<file path="src/rtl/mem_port_arbiter_if.sv">
// Bus bundle between the fetch unit, the load/store unit, the shared memory and
// mem_port_arbiter. The arbiter takes the slave view; the core side takes master.
interface mem_port_arbiter_if #(
  parameter int DWIDTH = 16,
  parameter int AWIDTH = 16
);
  logic              if_req;
  logic [AWIDTH-1:0] if_addr;
  logic              if_flush;
  logic              if_gnt;
  logic              if_rvalid;
  logic [DWIDTH-1:0] if_rdata;

  logic              ls_req;
  logic              ls_we;
  logic [AWIDTH-1:0] ls_addr;
  logic [DWIDTH-1:0] ls_wdata;
  logic              ls_gnt;
  logic              ls_rvalid;
  logic [DWIDTH-1:0] ls_rdata;

  logic              mem_en;
  logic              mem_we;
  logic [AWIDTH-1:0] mem_addr;
  logic [DWIDTH-1:0] mem_wdata;
  logic [DWIDTH-1:0] mem_rdata;

  modport master (
    output if_req, if_addr, if_flush, ls_req, ls_we, ls_addr, ls_wdata, mem_rdata,
    input  if_gnt, if_rvalid, if_rdata, ls_gnt, ls_rvalid, ls_rdata,
           mem_en, mem_we, mem_addr, mem_wdata
  );

  modport slave (
    input  if_req, if_addr, if_flush, ls_req, ls_we, ls_addr, ls_wdata, mem_rdata,
    output if_gnt, if_rvalid, if_rdata, ls_gnt, ls_rvalid, ls_rdata,
           mem_en, mem_we, mem_addr, mem_wdata
  );
endinterface

</file>
<file path="src/rtl/mem_port_arbiter.sv">
// Shares the single memory port between instruction fetch and load/store: data
// wins by default, a burst counter guarantees fetch progress, and a 2-stage tag
// pipeline steers synchronous read data back to its requester.
module mem_port_arbiter #(
  parameter int DWIDTH         = 16,
  parameter int AWIDTH         = 16,
  parameter int MAX_DATA_BURST = 4
) (
  input logic               clk,
  input logic               rst,
  mem_port_arbiter_if.slave bus
);

  typedef enum logic [1:0] {
    TAG_NONE  = 2'd0,
    TAG_FETCH = 2'd1,
    TAG_DATA  = 2'd2
  } tag_e;

  localparam logic [3:0] BURST_MAX = 4'(MAX_DATA_BURST);

  logic [3:0]        r_burst_cnt;
  tag_e              r_tag;
  logic              r_if_rvalid;
  logic              r_ls_rvalid;
  logic [DWIDTH-1:0] r_if_rdata;
  logic [DWIDTH-1:0] r_ls_rdata;

  logic              w_fetch_ok;
  logic              w_if_gnt;
  logic              w_ls_gnt;
  logic              w_mem_en;
  logic              w_mem_we;
  logic [AWIDTH-1:0] w_mem_addr;
  logic [DWIDTH-1:0] w_mem_wdata;
  tag_e              w_tag_next;
  logic              w_if_land;
  logic              w_ls_land;

  // Grant decision: data has priority until it has starved fetch for
  // MAX_DATA_BURST consecutive grants.
  always_comb begin
    // NOTE: every combinational output gets a default first so no path can infer a latch.
    w_if_gnt   = 1'b0;
    w_ls_gnt   = 1'b0;
    w_fetch_ok = bus.if_req & ~bus.if_flush;
    if (bus.ls_req && w_fetch_ok) begin
      if (r_burst_cnt == BURST_MAX) w_if_gnt = 1'b1;
      else                          w_ls_gnt = 1'b1;
    end else begin
      w_if_gnt = w_fetch_ok;
      w_ls_gnt = bus.ls_req;
    end
  end

  always_comb begin
    w_mem_en    = w_if_gnt | w_ls_gnt;
    w_mem_we    = w_ls_gnt & bus.ls_we;
    w_mem_addr  = '0;
    w_mem_wdata = '0;
    w_tag_next  = TAG_NONE;
    if (w_ls_gnt) begin
      w_mem_addr  = bus.ls_addr;
      w_mem_wdata = bus.ls_wdata;
      if (!bus.ls_we) w_tag_next = TAG_DATA;
    end else if (w_if_gnt) begin
      w_mem_addr = bus.if_addr;
      w_tag_next = TAG_FETCH;
    end
  end

  // A flush in the cycle the fetch data returns from memory kills that response.
  assign w_if_land = (r_tag == TAG_FETCH) && !bus.if_flush;
  assign w_ls_land = (r_tag == TAG_DATA);

  always_ff @(posedge clk or posedge rst) begin
    // NOTE: state registers use non-blocking assignments so every flop samples pre-edge values.
    if (rst) begin
      r_burst_cnt <= '0;
    end else if (w_if_gnt || !w_fetch_ok) begin
      r_burst_cnt <= '0;
    end else if (w_ls_gnt && r_burst_cnt != BURST_MAX) begin
      r_burst_cnt <= r_burst_cnt + 4'd1;
    end
  end

  always_ff @(posedge clk or posedge rst) begin
    // NOTE: all response state, including the rdata holding registers, is reset so a
    // mid-operation reset leaves nothing in flight and no stale data visible.
    if (rst) begin
      r_tag       <= TAG_NONE;
      r_if_rvalid <= 1'b0;
      r_ls_rvalid <= 1'b0;
      r_if_rdata  <= '0;
      r_ls_rdata  <= '0;
    end else begin
      r_tag       <= w_tag_next;
      r_if_rvalid <= w_if_land;
      r_ls_rvalid <= w_ls_land;
      if (w_if_land) r_if_rdata <= bus.mem_rdata;
      if (w_ls_land) r_ls_rdata <= bus.mem_rdata;
    end
  end

  assign bus.if_gnt    = w_if_gnt;
  assign bus.ls_gnt    = w_ls_gnt;
  assign bus.mem_en    = w_mem_en;
  assign bus.mem_we    = w_mem_we;
  assign bus.mem_addr  = w_mem_addr;
  assign bus.mem_wdata = w_mem_wdata;
  assign bus.if_rvalid = r_if_rvalid;
  assign bus.if_rdata  = r_if_rdata;
  assign bus.ls_rvalid = r_ls_rvalid;
  assign bus.ls_rdata  = r_ls_rdata;

endmodule
</file>
<file path="src/flat_wrapper.sv">
// flat-port wrapper written by rule: the top's interface ports become plain ports
module mem_port_arbiter_flat 
#(
  parameter int DWIDTH         = 16,
  parameter int AWIDTH         = 16,
  parameter int MAX_DATA_BURST = 4
)
  (clk, rst, bus_if_req, bus_if_addr, bus_if_flush, bus_ls_req, bus_ls_we, bus_ls_addr, bus_ls_wdata, bus_mem_rdata, bus_if_gnt, bus_if_rvalid, bus_if_rdata, bus_ls_gnt, bus_ls_rvalid, bus_ls_rdata, bus_mem_en, bus_mem_we, bus_mem_addr, bus_mem_wdata);
  mem_port_arbiter_if #(.DWIDTH(DWIDTH), .AWIDTH(AWIDTH)) bus_i ();
  input logic clk;
  input logic rst;
  input wire logic [$bits(bus_i.if_req)-1:0] bus_if_req;
  input wire logic [$bits(bus_i.if_addr)-1:0] bus_if_addr;
  input wire logic [$bits(bus_i.if_flush)-1:0] bus_if_flush;
  input wire logic [$bits(bus_i.ls_req)-1:0] bus_ls_req;
  input wire logic [$bits(bus_i.ls_we)-1:0] bus_ls_we;
  input wire logic [$bits(bus_i.ls_addr)-1:0] bus_ls_addr;
  input wire logic [$bits(bus_i.ls_wdata)-1:0] bus_ls_wdata;
  input wire logic [$bits(bus_i.mem_rdata)-1:0] bus_mem_rdata;
  output wire logic [$bits(bus_i.if_gnt)-1:0] bus_if_gnt;
  output wire logic [$bits(bus_i.if_rvalid)-1:0] bus_if_rvalid;
  output wire logic [$bits(bus_i.if_rdata)-1:0] bus_if_rdata;
  output wire logic [$bits(bus_i.ls_gnt)-1:0] bus_ls_gnt;
  output wire logic [$bits(bus_i.ls_rvalid)-1:0] bus_ls_rvalid;
  output wire logic [$bits(bus_i.ls_rdata)-1:0] bus_ls_rdata;
  output wire logic [$bits(bus_i.mem_en)-1:0] bus_mem_en;
  output wire logic [$bits(bus_i.mem_we)-1:0] bus_mem_we;
  output wire logic [$bits(bus_i.mem_addr)-1:0] bus_mem_addr;
  output wire logic [$bits(bus_i.mem_wdata)-1:0] bus_mem_wdata;
  assign bus_i.if_req = bus_if_req;
  assign bus_i.if_addr = bus_if_addr;
  assign bus_i.if_flush = bus_if_flush;
  assign bus_i.ls_req = bus_ls_req;
  assign bus_i.ls_we = bus_ls_we;
  assign bus_i.ls_addr = bus_ls_addr;
  assign bus_i.ls_wdata = bus_ls_wdata;
  assign bus_i.mem_rdata = bus_mem_rdata;
  assign bus_if_gnt = bus_i.if_gnt;
  assign bus_if_rvalid = bus_i.if_rvalid;
  assign bus_if_rdata = bus_i.if_rdata;
  assign bus_ls_gnt = bus_i.ls_gnt;
  assign bus_ls_rvalid = bus_i.ls_rvalid;
  assign bus_ls_rdata = bus_i.ls_rdata;
  assign bus_mem_en = bus_i.mem_en;
  assign bus_mem_we = bus_i.mem_we;
  assign bus_mem_addr = bus_i.mem_addr;
  assign bus_mem_wdata = bus_i.mem_wdata;
  mem_port_arbiter #(.DWIDTH(DWIDTH), .AWIDTH(AWIDTH), .MAX_DATA_BURST(MAX_DATA_BURST)) u_core (.clk(clk), .rst(rst), .bus(bus_i));
endmodule
</file>
<file path="config.mk">
export PLATFORM = asap7
export DESIGN_NAME = mem_port_arbiter_flat
export DESIGN_NICKNAME = d
export VERILOG_FILES = /design/src/rtl/mem_port_arbiter_if.sv /design/src/rtl/mem_port_arbiter.sv /design/src/flat_wrapper.sv
export SDC_FILE = /design/constraint.sdc
export NUM_CORES = 1
export LEC_CHECK = 0
export BUFFER_PORTS_ARGS = -buffer_cell BUFx2_ASAP7_75t_R
export CAP_MARGIN = 20
export CORE_MARGIN = 2.5
export CORE_UTILIZATION = 46
export CORNER = TC
export CTS_BUF_LIST = BUFx16f_ASAP7_75t_R
export DETAILED_ROUTE_END_ITERATION = 7
export GPL_TIMING_DRIVEN = 0
export PLACE_DENSITY = 0.86
export SLEW_MARGIN = 20
export SYNTH_ARGS = -nofsm -noshare
export SYNTH_HDL_FRONTEND = slang
export SYNTH_SLANG_ARGS = --single-unit
</file>
<file path="constraint.sdc">
# times in ps, capacitances in fF
create_clock -name clk -period 350 [get_ports clk]
set_input_delay 70 -clock clk [delete_from_list [all_inputs] [get_ports clk]]
set_output_delay 70 -clock clk [all_outputs]
set_load 1 [all_outputs]
</file>
<file path="asap7_excerpts/config.mk">
# From asap7/config.mk (excerpt)
# A value set with ?= is a default, which the design's own settings replace.
export DONT_USE_CELLS          = *x1p*_ASAP7* *xp*_ASAP7*
export DONT_USE_CELLS          += SDF* ICG*
export IO_PLACER_H             ?= M4
export IO_PLACER_V             ?= M5
export PLACE_DENSITY ?= 0.60
export MIN_ROUTING_LAYER       ?= M2
export MIN_CLK_ROUTING_LAYER   ?= M4
export MAX_ROUTING_LAYER       ?= M7
</file>
<file path="asap7_excerpts/tech.lef">
# From asap7/lef/asap7_tech_1x_201209.lef (excerpt)
LAYER M2
  TYPE ROUTING ;
  DIRECTION HORIZONTAL ;
  WIDTH 0.018 ;
  PITCH 0.045 0.036 ;
END M2
LAYER M3
  TYPE ROUTING ;
  DIRECTION VERTICAL ;
  PITCH 0.036 ;
  WIDTH 0.018 ;
END M3
LAYER M4
  TYPE ROUTING ;
  DIRECTION HORIZONTAL ;
  PITCH 0.048 ;
  WIDTH 0.024 ;
END M4
LAYER M5
  TYPE ROUTING ;
  DIRECTION VERTICAL ;
  PITCH 0.048 ;
  WIDTH 0.024 ;
END M5
LAYER M6
  TYPE ROUTING ;
  DIRECTION HORIZONTAL ;
  PITCH 0.064 ;
  WIDTH 0.032 ;
END M6
LAYER M7
  TYPE ROUTING ;
  DIRECTION VERTICAL ;
  PITCH 0.064 ;
  WIDTH 0.032 ;
  TYPE ROUTING ;
  DIRECTION VERTICAL ;
END M7
# From asap7/lef/asap7sc7p5t_28_R_1x_220121a.lef (excerpt)
SITE asap7sc7p5t
  CLASS CORE ;
  SIZE 0.054 BY 0.270 ;
END asap7sc7p5t
</file>
<file path="asap7_excerpts/setRC.tcl">
# From asap7/setRC.tcl (excerpt)
# Resistance in kohm and capacitance in fF, per um of wire. Final timing uses extracted values instead.
set_layer_rc -layer M2 -resistance 4.62311E-02 -capacitance 1.84542E-01
set_layer_rc -layer M3 -resistance 3.63251E-02 -capacitance 1.53955E-01
set_layer_rc -layer M4 -resistance 2.03083E-02 -capacitance 1.89434E-01
set_layer_rc -layer M5 -resistance 1.93005E-02 -capacitance 1.71593E-01
set_layer_rc -layer M6 -resistance 1.18619E-02 -capacitance 1.76146E-01
set_layer_rc -layer M7 -resistance 1.25311E-02 -capacitance 1.47030E-01
set_wire_rc -signal -resistance 3.23151E-02 -capacitance 1.73323E-01
set_wire_rc -clock -resistance 5.13971E-02 -capacitance 1.44549E-01
</file>
<file path="asap7_excerpts/cells.lib">
/* Parts of the Liberty data used for synthesis and timing (excerpt, values as in the source). It
   holds, for a selection of cell families, the type with the most instances after synthesis (run
   1). It also covers part of the worst setup path after synthesis (run 1). Some of that path's arcs
   have their delay table, in full. Of an arc's conditions, only those that set its delay on the
   path are kept. Units and nominal conditions, the same in each file, are given once. Other cells,
   attributes and tables are omitted. */
/* asap7/lib/NLDM/asap7sc7p5t_AO_RVT_TT_nldm_211120.lib.gz */
library (asap7sc7p5t_AO_RVT_TT_nldm_211120) {
  delay_model : table_lookup;
  capacitive_load_unit (1,ff);
  leakage_power_unit : "1pW";
  time_unit : "1ps";
  voltage_unit : "1V";
  input_threshold_pct_fall : 50;
  input_threshold_pct_rise : 50;
  nom_temperature : 25;
  nom_voltage : 0.7;
  output_threshold_pct_fall : 50;
  output_threshold_pct_rise : 50;
  slew_lower_threshold_pct_fall : 10;
  slew_lower_threshold_pct_rise : 10;
  slew_upper_threshold_pct_fall : 90;
  slew_upper_threshold_pct_rise : 90;
  operating_conditions (PVT_0P7V_25C) {
    process : 1;
    temperature : 25;
    voltage : 0.7;
  }
  lu_table_template (delay_template_7x7_x1) {
    variable_1 : input_net_transition;
    variable_2 : total_output_net_capacitance;
  }
  cell (AO32x1_ASAP7_75t_R) {
    area : 0.11664;
    pin (Y) {
      direction : output;
      function : "(A1 * A2 * A3) + (B1 * B2)";
      max_capacitance : 46.08;
      timing () {
        related_pin : "A3";
        timing_sense : positive_unate;
        timing_type : combinational;
        when : "(A1 * A2 * B1 * !B2)";
        cell_fall (delay_template_7x7_x1) {
          index_1 ("5, 10, 20, 40, 80, 160, 320");
          index_2 ("0.72, 1.44, 2.88, 5.76, 11.52, 23.04, 46.08");
          values ( \
            "29.8476, 33.2984, 38.9763, 49.0875, 68.1397, 105.643, 180.383", \
            "31.2542, 34.6926, 40.4249, 50.5347, 69.5734, 107.084, 181.827", \
            "33.9202, 37.3671, 43.119, 53.2238, 72.2815, 109.783, 184.532", \
            "39.0819, 42.5311, 48.2796, 58.3978, 77.4599, 114.929, 189.676", \
            "47.4396, 51.0664, 56.99, 67.2338, 86.3645, 123.878, 198.647", \
            "59.7563, 63.6549, 69.8468, 80.3318, 99.6069, 137.228, 211.989", \
            "78.2717, 82.5525, 89.1797, 100.038, 119.548, 157.238, 232.072" \
          );
        }
      }
    }
    pin (A1) {
      direction : input;
      capacitance : 0.502399;
    }
    pin (A2) {
      direction : input;
      capacitance : 0.416872;
    }
    pin (A3) {
      direction : input;
      capacitance : 0.465327;
    }
    pin (B1) {
      direction : input;
      capacitance : 0.443051;
    }
    pin (B2) {
      direction : input;
      capacitance : 0.401133;
    }
  }
}
/* asap7/lib/NLDM/asap7sc7p5t_INVBUF_RVT_TT_nldm_220122.lib.gz */
library (asap7sc7p5t_INVBUF_RVT_TT_nldm_211120) {
  cell (INVx1_ASAP7_75t_R) {
    area : 0.04374;
    leakage_power () {
      value : 51.1588;
    }
    pin (Y) {
      direction : output;
      function : "!A";
      max_capacitance : 46.08;
    }
    pin (A) {
      direction : input;
      capacitance : 0.619928;
    }
  }
}
/* asap7/lib/NLDM/asap7sc7p5t_SEQ_RVT_TT_nldm_220123.lib */
library (asap7sc7p5t_SEQ_RVT_TT_nldm_220123) {
  cell (DFFASRHQNx1_ASAP7_75t_R) {
    area : 0.37908;
    leakage_power () {
      value : 288.555;
    }
    pin (QN) {
      direction : output;
      function : "IQN";
      max_capacitance : 46.08;
    }
    pin (CLK) {
      direction : input;
      capacitance : 0.462899;
    }
    pin (D) {
      direction : input;
      capacitance : 0.561679;
    }
    pin (RESETN) {
      direction : input;
      capacitance : 0.73979;
    }
    pin (SETN) {
      direction : input;
      capacitance : 1.07945;
    }
    ff (IQN,IQNN) {
      clear : "!SETN";
      clocked_on : "CLK";
      next_state : "!D";
      preset : "!RESETN";
    }
  }
}
/* asap7/lib/NLDM/asap7sc7p5t_SIMPLE_RVT_TT_nldm_211120.lib.gz */
library (asap7sc7p5t_SIMPLE_RVT_TT_nldm_211120) {
  lu_table_template (delay_template_7x7_x1) {
    variable_1 : input_net_transition;
    variable_2 : total_output_net_capacitance;
  }
  cell (AND3x1_ASAP7_75t_R) {
    area : 0.08748;
    leakage_power () {
      value : 100.76;
    }
    pin (Y) {
      direction : output;
      function : "(A * B * C)";
      max_capacitance : 46.08;
    }
    pin (A) {
      direction : input;
      capacitance : 0.589755;
    }
    pin (B) {
      direction : input;
      capacitance : 0.553015;
    }
    pin (C) {
      direction : input;
      capacitance : 0.55229;
    }
  }
  cell (OR4x2_ASAP7_75t_R) {
    area : 0.11664;
    pin (Y) {
      direction : output;
      function : "(A) + (B) + (C) + (D)";
      max_capacitance : 92.16;
      timing () {
        related_pin : "D";
        timing_sense : positive_unate;
        timing_type : combinational;
        cell_fall (delay_template_7x7_x1) {
          index_1 ("5, 10, 20, 40, 80, 160, 320");
          index_2 ("1.44, 2.88, 5.76, 11.52, 23.04, 46.08, 92.16");
          values ( \
            "45.4296, 50.1401, 57.5439, 69.523, 90.2096, 128.554, 203.711", \
            "46.4845, 51.2015, 58.6112, 70.5957, 91.2721, 129.644, 204.758", \
            "48.3462, 53.0483, 60.4721, 72.4576, 93.1224, 131.505, 206.642", \
            "51.7087, 56.423, 63.8221, 75.8434, 96.5163, 134.886, 210.027", \
            "57.3003, 62.1038, 69.6292, 81.6375, 102.422, 140.747, 215.881", \
            "65.2709, 70.2597, 78.069, 90.4628, 111.522, 150.211, 225.392", \
            "78.0544, 83.3712, 91.613, 104.494, 126.104, 165.046, 240.467" \
          );
        }
      }
    }
    pin (A) {
      direction : input;
      capacitance : 0.594252;
    }
    pin (B) {
      direction : input;
      capacitance : 0.551577;
    }
    pin (C) {
      direction : input;
      capacitance : 0.548324;
    }
    pin (D) {
      direction : input;
      capacitance : 0.565738;
    }
  }
}
</file>
# Use of the excerpt's cells after synthesis (run 1)
synth_cells_by_type:
  columns: ["cell", "count", "area_um2"]
  rows:
  - ["DFFASRHQNx1", 40, 15.163]
  - ["INVx1", 39, 1.706]
  - ["AND3x1", 38, 3.324]
  - ["AO32x1", 16, 1.866]
  - ["OR4x2", 1, 0.117]
  - ["types not in the excerpt (17)", 103, 10.191]
  - ["all cells", 237, 32.368]

# Slew, load and delay along the worst setup path after synthesis (run 1)
# Ideal clock, no wire load.
synth_launch:
  path_kind: "flip-flop to output port"
  launch_clk_at_ps: 0.0
synth_path_arcs:
  columns: ["cell", "pins", "edges", "input_transition_ps", "fanout", "output_load_fF", "cell_delay_ps"]
  rows:
  - ["DFFASRHQNx1", "CLK->QN", "rise->rise", 0.0, 5, 5.67, 76.9]
  - ["NAND3x2", "B->Y", "rise->fall", 62.5, 4, 2.59, 19.2]
  - ["OR4x2", "D->Y", "fall->fall", 21.4, 8, 5.34, 59.6]
  - ["BUFx6f", "A->Y", "fall->fall", 31.3, 10, 5.31, 26.6]
  - ["AO32x1", "A3->Y", "fall->fall", 11.4, 1, 1.00, 33.0]
synth_capture:
  arrival_time_ps: 215.3
  t_required_ps: 280.0
  slack_ps: 64.7

==> results.sh, run 1 <==
export IMPL_status="complete, no violations"
export IMPL_area_growth_pct=49.2
export IMPL_ctsResizeCount=0
export IMPL_irDropWorstVdd_mv=3.89
export IMPL_tritoncts="done"
export IMPL_overflow=0
export IMPL_worstMarginPinSlew_ps=91.9
export IMPL_fin_cells=487
export IMPL_p_sw_share_pct=27.4
export IMPL_cts_clk_slew_worst_paths_ps=10
export IMPL_tns_ps=0
export IMPL_r2r_setup_slack_ps=120
export IMPL_r2r_end="u_core.bus.ls_rdata[7]"
export IMPL_leakage_nw=37.0
export IMPL_finalHoldViolCount=0
export IMPL_die_y_um=13.4
export IMPL_path_buf_inv=2
export IMPL_worst_r2r_cell_count=5
export IMPL_drive_gt1_share_pct=51.1
export IMPL_grt_pass1_vias=2866
export IMPL_period_share_pct=96.1
export IMPL_syn_avg_cell_area_um2=0.137
export IMPL_cp_end_kind="primary output"
export IMPL_rr_startpoint="u_core.r_tag[1]"
export IMPL_core_um2=67.4
export IMPL_nNetsFinal=496
export IMPL_wire_per_inst_um=2.13
export IMPL_synth_cells=237
export IMPL_gp_congestion=0.585
export IMPL_yosys_warnings=1
export IMPL_fin_util_pct=71.7
export IMPL_slew_violations=0
export IMPL_vias_per_cell=6.21
export IMPL_p_switching_mw=0.118
export IMPL_synth_fa_ha_area_share_pct=0
export IMPL_fmax_ghz=2.97
export IMPL_synth_compound_area_share_pct=16.8
export IMPL_cp_start_kind="flop"
export IMPL_seq_area_frac_synth_pct=46.8
export IMPL_clock_latency_ps=40
export IMPL_drt_initial_drc_count=110
export IMPL_cts_root_buf="BUFx16f"
export IMPL_crit_path_cell_trace="NAND3x2 > OR4x2 > BUFx6f > AO32x1 > BUFx2"
export IMPL_wirelength_um=1040
export IMPL_fillers=369
export IMPL_yosysTopAreaCell="DFFASRHQNx1"
export IMPL_yosys_area_top_type_share_pct=46.8
export IMPL_postCtsHoldBufs=0
export IMPL_dp_hpwl_um=905
export IMPL_rows=30
export IMPL_p_comb_share_pct=29.5
export IMPL_cp_max_fo=10
export IMPL_rsz0062_at_grt="no"
export IMPL_dr_total_vias=3023
export IMPL_p_seq_share_pct=34.7
export IMPL_synth_seq_cells=40
export IMPL_placed_cells=475
export IMPL_synth_xor_area_share_pct=0.991
export IMPL_firstDrtPassIters=4
export IMPL_grt_usage_pct=6.76
export IMPL_layout_setup_ws_ps=13.8
export IMPL_ios=140
export IMPL_drt_drc_violations_left=0
export IMPL_grt_pass1_wl_um=1520
export IMPL_clockPowerShare_pct=35.9
export IMPL_multiInputGateArea_um2=13.4
export IMPL_power_density_mw_per_mm2=8920
export IMPL_mostFrequentLayoutCells="150 x BUFx2, 40 x DFFASRHQNx1, 40 x TIEHIx1"
export IMPL_required_ps=280
export IMPL_clockBufferDepth=2
export IMPL_cp_top_family="simple AND/OR/NAND/NOR gates"
export IMPL_hp_class="in -> async"
export IMPL_maxCapViolations=0
export IMPL_internal_power_mw=0.313
export IMPL_clkSinkCount=40
export IMPL_die_w_um=13.4
export IMPL_synth_distinct_cells=22
export IMPL_synth_area_leaders="DFFASRHQNx1 47%, AND3x1 10%, OA21x2 10%, AO32x1 5.8%, INVx1 5.3%"
export IMPL_postLayoutCellArea_um2=48.3
export IMPL_finalCriticalPeriod_ps=336
export IMPL_setup_viol=0
export IMPL_synthSimpleGateAreaFrac_pct=23.4
export IMPL_fin_worst_skew_ps=2.13
export IMPL_antenna_cells=0
export IMPL_worst_path_largest_cell_delay_ps=70
export IMPL_netlist_area_um2=32.4
export IMPL_start_util_pct=48.1
export IMPL_max_slew_margin_pct=71.3
export IMPL_cp_startpoint="u_core.r_burst_cnt[3]"
export IMPL_critPathKind="reg -> out"
export IMPL_seqCellArea_um2=15.2
export IMPL_grt_max_degree=22
export IMPL_numPortBuffers=138
export IMPL_crit_slowest_cell="DFFASRHQNx1"
export IMPL_synth_comb_area_leader="simple AND/OR/NAND/NOR gates"
export IMPL_htree_levels=2
export IMPL_dp_slack_ps=35.5
export IMPL_dpl_cell_area_um2=46.2
export IMPL_cts_made_buffers=5
export IMPL_fp_dieArea_um2=179
export IMPL_critPathArrivalTime_ps=266
export IMPL_ant_nets=0
export IMPL_mostFrequentLayoutCell="BUFx2"
-- what timing repair did --
item / 4_1_cts / 5_1_grt
gates cloned: 0 / 0
pin swaps: 0 / 1
setup buffers: 2 / 2
setup endpoints to repair: 21 / 11
-- power by group through the flow --
stage               clock network [mW]  registers (mW)  logic, mW
global route                     0.161           0.150      0.134
global placement                     0           0.151      0.125
finish                           0.155           0.149      0.127
detailed placement                   0           0.152      0.128
CTS                              0.156           0.150      0.129
floorplan                            0           0.151     0.0706
-- registers in the layout (all words and copies together), names as in the netlist --
name and count:
u_core.bus.if_rvalid 1, u_core.r_burst_cnt 4, u_core.bus.ls_rdata 16, u_core.bus.if_rdata 16, u_core.r_tag 2, u_core.bus.ls_rvalid 1
-- cells by family after synthesis --
logic type,after synthesis
other cells,1
xor+xnor,2
flops,40
simple gates,80
compound gates,51
buf+inv,63
-- metrics by stage --
step	total power [mW]	hold WS [ps]
detailed placement	0.279	71.9
global placement	0.276	71.7
CTS	0.434	48.6
global route	0.446	48.2
finish	0.431	48.4
floorplan	0.221	74.0
-- worst max path at each step --
stage	end	slack [ps]	cells past startpoint
3_3_place_gp	bus_mem_addr[14]	37	5
2_1_floorplan	bus_mem_addr[14]	65	4
5_1_grt	bus_mem_addr[13]	7	5
3_5_place_dp	bus_mem_addr[8]	35	5
6_report	bus_mem_addr[14]	14	5
4_1_cts	bus_mem_addr[8]	4	5
-- per-layer routing --
layer / routed length, um / track usage (%) / part of all wire (%)
M7: 0 / 0 / 0
M6: 0 / 0 / 0
M5: 108 / 4.19 / 10
M4: 244 / 7.84 / 24
M3: 407 / 11.5 / 39
M2: 278 / 10.5 / 27
-- synth_stat cells (all sizes together) --
library cell,instances
AND2,4
AO32,16
NAND3,1
OR2,1
OR3,17
XOR2,2
OA21,32
BUF,23
TIEHI,1
OR4,17
AND3,38
OAI21,2
INV,40
DFFASRHQN,40
AO21,1
AND4,2
-- area by class of cell --
cell class | count | area share (%)
multi-input combinational | 133 | 27.6
sequential | 40 | 31.4
clock buffer | 5 | 3.32
tie | 40 | 3.62
buffer | 23 | 4.23
tap | 60 | 3.62
timing repair buffer | 143 | 22.1
inverter | 40 | 3.68
clock inverter | 3 | 0.392
(Power assumes the default switching activity.)
==> run 2: changes to the inputs <==
==> constraint.sdc (replaced) <==
# times in ps, capacitances in fF
create_clock -name clk -period 350 [get_ports clk]
set_input_delay 35 -clock clk [delete_from_list [all_inputs] [get_ports clk]]
set_output_delay 35 -clock clk [all_outputs]
set_load 1 [all_outputs]
==> run 2 against run 1 <==
Die area is the same. Core utilization shrank 0.52 points. First-iteration DRC count is 14% higher. Clock skew shrank 0.061 ps. Register-to-register slack improved by 2 ps. Sequential power is essentially flat. Via count is the same. Setup slack improved by 13 ps. Design area fell by 0.72%.
==> results.sh, run 2 (synthesis results as in run 1) <==
export IMPL_leakage_nw=36.2
export IMPL_grt_usage_pct=6.75
export IMPL_core_um2=67.4
export IMPL_ctsResizeCount=0
export IMPL_cts_made_buffers=5
export IMPL_fmax_ghz=3.09
export IMPL_vias_per_cell=6.26
export IMPL_nNetsFinal=492
export IMPL_multiInputGateArea_um2=13.4
export IMPL_fillers=376
export IMPL_numPortBuffers=138
export IMPL_finalHoldViolCount=0
export IMPL_clock_latency_ps=39
export IMPL_slew_violations=0
export IMPL_htree_levels=2
export IMPL_status="complete, no violations"
export IMPL_r2r_setup_slack_ps=123
export IMPL_fin_cells=483
export IMPL_placed_cells=475
export IMPL_ios=140
export IMPL_die_y_um=13.4
export IMPL_seqCellArea_um2=15.2
export IMPL_drive_gt1_share_pct=50.6
export IMPL_rows=30
export IMPL_hp_class="in -> async"
export IMPL_die_w_um=13.4
export IMPL_clockBufferDepth=2
export IMPL_grt_max_degree=22
export IMPL_postLayoutCellArea_um2=48.0
export IMPL_finalCriticalPeriod_ps=323
export IMPL_critPathKind="reg -> out"
export IMPL_start_util_pct=48.1
export IMPL_wirelength_um=1030
export IMPL_cp_max_fo=10
export IMPL_critPathArrivalTime_ps=288
export IMPL_mostFrequentLayoutCells="150 x BUFx2, 40 x DFFASRHQNx1, 40 x TIEHIx1"
export IMPL_dpl_cell_area_um2=46.2
export IMPL_maxCapViolations=0
export IMPL_crit_path_cell_trace="NAND3x2 > OR4x2 > BUFx6f > AO32x1 > BUFx2"
export IMPL_setup_viol=0
export IMPL_mostFrequentLayoutCell="BUFx2"
export IMPL_max_slew_margin_pct=71.4
export IMPL_tritoncts="done"
export IMPL_fp_dieArea_um2=179
export IMPL_firstDrtPassIters=4
export IMPL_required_ps=315
export IMPL_grt_pass1_wl_um=1520
export IMPL_drt_drc_violations_left=0
export IMPL_worst_path_largest_cell_delay_ps=82
export IMPL_area_growth_pct=48.2
export IMPL_cts_setup_buffers=0
export IMPL_cp_end_kind="primary output"
export IMPL_tns_ps=0
export IMPL_cp_start_kind="flop"
export IMPL_period_share_pct=92.4
export IMPL_crit_slowest_cell="DFFASRHQNx1"
export IMPL_rsz0062_at_grt="no"
export IMPL_cp_top_family="simple AND/OR/NAND/NOR gates"
export IMPL_fin_worst_skew_ps=2.07
export IMPL_fin_util_pct=71.2
export IMPL_dp_hpwl_um=905
export IMPL_cts_root_buf="BUFx16f"
export IMPL_power_density_mw_per_mm2=8970
export IMPL_cts_clk_slew_worst_paths_ps=10
export IMPL_antenna_cells=0
export IMPL_worstMarginPinSlew_ps=91.7
export IMPL_wire_per_inst_um=2.14
export IMPL_path_buf_inv=2
export IMPL_irDropWorstVdd_mv=3.90
export IMPL_overflow=0
export IMPL_postCtsHoldBufs=0
export IMPL_dr_total_vias=3023
export IMPL_drt_initial_drc_count=125
export IMPL_gp_congestion=0.585
export IMPL_grt_pass1_vias=2855
export IMPL_clkSinkCount=40
export IMPL_ant_nets=0
-- run 2: final cells by class --
class	instances	share of cell area, %
clock buffer	5	3.34
tap	60	3.65
sequential	40	31.6
inverter	40	3.71
clock inverter	3	0.395
buffer	23	4.26
timing repair buffer	139	21.5
multi-input combinational	133	27.9
tie	40	3.65
-- run 2: path summary, 6_finish.rpt --
| check | from | to | cells after the start |
|---|---|---|---|
| worst max-delay path | u_core.r_burst_cnt[0] | bus_mem_addr[14] | 5 |
| max in group asynchronous | rst | u_core.bus.if_rdata[8] | 3 |
| min in group clk | bus_ls_we | u_core.r_tag[1] | 3 |
| worst min-delay path | rst | u_core.bus.if_rdata[5] | 2 |
| worst min register to register | u_core.bus.if_rdata[2] | u_core.bus.if_rdata[2] | 2 |
| worst max register to register | u_core.r_tag[1] | u_core.bus.ls_rdata[7] | 5 |
-- run 2: power by group --
part / internal (mW) / switching (mW) / total (mW)
Clock: 0.101 / 0.0531 / 0.154
Combinational: 0.0683 / 0.0580 / 0.126
Sequential: 0.143 / 0.00652 / 0.150
Total: 0.312 / 0.118 / 0.430
-- run 2: through the flow --
step | total power [mW] | hold slack [ps] | setup WS, ps
2_1_floorplan | 0.221 | 42.0 | 99.7
5_1_grt | 0.445 | 13.6 | 17.9
3_3_place_gp | 0.276 | 60.4 | 71.8
3_5_place_dp | 0.279 | 57.3 | 70.5
4_1_cts | 0.434 | 13.6 | 26.6
6_report | 0.430 | 14.2 | 26.5
-- run 2: worst reg2reg max path: cells and delay by family, from the launching register on --
family | cells | stage delay [ps]
DFF | 1 | 53
AOI/OAI and AO/OA | 1 | 27
and+or+nand+nor | 1 | 32
buffers and inverters | 3 | 97
-- run 2: layer usage --
| layer | track usage, % | wire length (um) | vias up |
|---|---|---|---|
| M4 | 7.84 | 248 | 73 |
| M3 | 11.5 | 406 | 294 |
| M1 | - | - | 1152 |
| M6 | 0 | 0 | 2 |
| M7 | 0 | 0 | - |
| M5 | 4.16 | 104 | 2 |
| M2 | 10.5 | 273 | 1500 |
==> run 3: changes to the inputs <==
- ABC_AREA: unset -> 1
- CORE_MARGIN: 2.5 -> 1
- CORE_UTILIZATION: 46 -> 47
- PLACE_DENSITY: 0.86 -> 0.87
- SKIP_CTS_REPAIR_TIMING: unset -> 1
==> run 3 against run 2 <==
Fmax down 2.1%. Clock power about the same. Design area up 1.6%. First-iteration DRC count down 72%. Critical endpoint is now bus_mem_addr[4]. Largest cell class unchanged. Largest power group is now sequential cells.
==> results.sh, run 3 <==
export IMPL_status="complete, no violations"
export IMPL_wire_per_inst_um=1.54
export IMPL_yosys_warnings=1
export IMPL_period_share_pct=94.4
export IMPL_wirelength_um=761
export IMPL_leakage_nw=35.3
export IMPL_dr_total_vias=2646
export IMPL_rows=30
export IMPL_fin_cells=494
export IMPL_clockBufferDepth=2
export IMPL_mostFrequentLayoutCells="145 x BUFx2, 41 x INVx1, 40 x DFFASRHQNx1, 40 x TIEHIx1, 37 x NOR2x1"
export IMPL_die_w_um=10.4
export IMPL_cpMostUsedCell="NAND2x1"
export IMPL_netlist_area_um2=33.2
export IMPL_synth_distinct_cells=21
export IMPL_syn_avg_cell_area_um2=0.134
export IMPL_dr_wl_m4_um=169
export IMPL_ys_flop_type="DFFASRHQNx1"
export IMPL_fin_worst_skew_ps=2.00
export IMPL_wl_m2_um=255
export IMPL_cp_start_kind="flop"
export IMPL_yosysTopAreaCell="DFFASRHQNx1"
export IMPL_power_density_mw_per_mm2=8730
export IMPL_slew_violations=0
export IMPL_synth_cells=248
export IMPL_grt_usage_pct=8.88
export IMPL_synthArstFlopShare_pct=100
export IMPL_cp_end_kind="primary output"
export IMPL_fp_dieArea_um2=108
export IMPL_top_layer_used="M5"
export IMPL_fillers=366
export IMPL_gp_congestion=0.606
export IMPL_die_y_um=10.4
export IMPL_grt_pass1_wl_um=1250
export IMPL_cp_top_family="buffers and inverters"
export IMPL_tritoncts="done"
export IMPL_overflow=0
export IMPL_clock_latency_ps=39
export IMPL_mostFrequentLayoutCell="BUFx2"
export IMPL_dp_hpwl_um=648
export IMPL_synth_seq_cells=40
export IMPL_fmax_ghz=3.03
export IMPL_drive_gt1_share_pct=47.0
export IMPL_finalCriticalPeriod_ps=331
export IMPL_ant_nets=0
export IMPL_firstDrtPassIters=3
export IMPL_clkSinkCount=40
export IMPL_cts_root_buf="BUFx16f"
export IMPL_worst_path_largest_cell_delay_ps=72
export IMPL_htree_levels=2
export IMPL_finalHoldViolCount=0
export IMPL_nNetsFinal=504
export IMPL_synth_area_leaders="DFFASRHQNx1 46%, NOR2x1 9.8%, NAND2x2 9.7%, AO21x1 8.7%, NAND2x1 8.7%"
export IMPL_crit_slowest_cell="DFFASRHQNx1"
export IMPL_ios=140
export IMPL_required_ps=315
export IMPL_cts_made_buffers=5
export IMPL_yosys_area_top_type_share_pct=45.7
export IMPL_area_growth_pct=46.8
export IMPL_maxCapViolations=0
export IMPL_drt_drc_violations_left=0
export IMPL_irDropWorstVdd_mv=3.05
export IMPL_drt_initial_drc_count=35
export IMPL_cp_max_fo=10
export IMPL_rr_startpoint="u_core.r_burst_cnt[2]"
export IMPL_yosysMostFrequentCell="INVx1"
export IMPL_antenna_cells=0
export IMPL_cts_clk_slew_worst_paths_ps=10
export IMPL_hp_class="in -> async"
export IMPL_dr_wl_m3_um=312
export IMPL_tns_ps=0
export IMPL_seq_area_frac_synth_pct=45.7
export IMPL_critPathArrivalTime_ps=296
export IMPL_grt_max_degree=23
export IMPL_placed_cells=487
export IMPL_grt_pass1_vias=2623
export IMPL_worstMarginPinSlew_ps=98.1
export IMPL_path_buf_inv=3
export IMPL_critPathKind="reg -> out"
export IMPL_cp_startpoint="u_core.r_burst_cnt[2]"
export IMPL_rsz0062_at_grt="no"
export IMPL_core_um2=67.8
export IMPL_max_slew_margin_pct=69.4
export IMPL_vias_per_cell=5.36
export IMPL_setup_viol=0
export IMPL_synthTopCellsByCount="41 x INVx1, 40 x DFFASRHQNx1, 37 x NOR2x1, 33 x AO21x1, 33 x NAND2x1"
export IMPL_numPortBuffers=139
export IMPL_crit_path_cell_trace="INVx2 > NAND2x1 > NOR2x1 > AOI21x1 > BUFx6f > NAND2x1 > NAND2x2 > BUFx2"
export IMPL_start_util_pct=48.9
==> run 3: final timing paths <==
path,to,slack [ps],cells after the start
max,bus_mem_addr[4],19,8
min,u_core.r_tag[0],17,2
max reg2reg,u_core.r_tag[1],105,6
min reg2reg,u_core.bus.if_rdata[12],77,2
max in group asynchronous,u_core.bus.ls_rdata[7],255,3
min in group clk,u_core.bus.ls_rdata[11],18,2
==> run 3: cells by family (layout without fill, tap and decap cells) <==
family / after synthesis / after routing / synth area share (%)
AND/OR/NAND/NOR: 116 / 116 / 34.8
buffers and inverters: 55 / 202 / 9.45
flip-flops: 40 / 40 / 45.7
AO/OA/AOI/OAI: 35 / 35 / 9.40
other: 1 / 40 / 0.132
XOR/XNOR: 1 / 1 / 0.483
==> run 3: layout make-up <==
cell class | instances | area, um^2 | area share, %
inverters | 44 | 1.98 | 4.07
flip-flops and latches | 40 | 15.2 | 31.1
multi-input cells | 152 | 14.8 | 30.5
clock buffers | 5 | 1.60 | 3.29
tie cells | 40 | 1.75 | 3.59
well taps | 60 | 1.75 | 3.59
repair buffers | 140 | 10.4 | 21.3
clock inverters | 2 | 0.102 | 0.209
plain buffers | 11 | 1.17 | 2.39
==> run 3: through the flow <==
| step | util, % | total power [mW] | setup slack [ps] | instance area (um^2) | hold slack, ps |
|---|---|---|---|---|---|
| 5_1_grt | 71.9 | 0.439 | 7.61 | 48.7 | 18.5 |
| 3_5_place_dp | 69.4 | 0.277 | 62.0 | 47.0 | 60.8 |
| 2_1_floorplan | - | 0.222 | 99.3 | 34.9 | 42.9 |
| 6_report | 71.9 | 0.425 | 19.4 | 48.7 | 17.3 |
| 3_3_place_gp | 69.0 | 0.275 | 67.3 | 46.8 | 61.1 |
| 4_1_cts | 71.9 | 0.428 | 18.5 | 48.7 | 17.7 |
==> run 3: worst reg2reg max path: cells and delay by family (launching register included) <==
| kind | cells | stage delay, ps |
|---|---|---|
| flops | 1 | 72 |
| buf+inv | 2 | 56 |
| simple gates | 3 | 53 |
| compound gates | 1 | 46 |
==> run 3: routing by layer <==
metal / vias to the layer above / track usage [%]
M2: 1321 / 17.9
M1: 1058 / -
M4: 37 / 9.28
M6: 0 / 0
M5: 0 / 2.27
M3: 230 / 15.0
M7: - / 0
==> run 3: where the power goes <==
part | switching (mW) | leakage (nW) | internal [mW]
combinational | 0.0555 | 26.0 | 0.0681
clock | 0.0508 | 2.63 | 0.0997
sequential | 0.0161 | 6.69 | 0.135
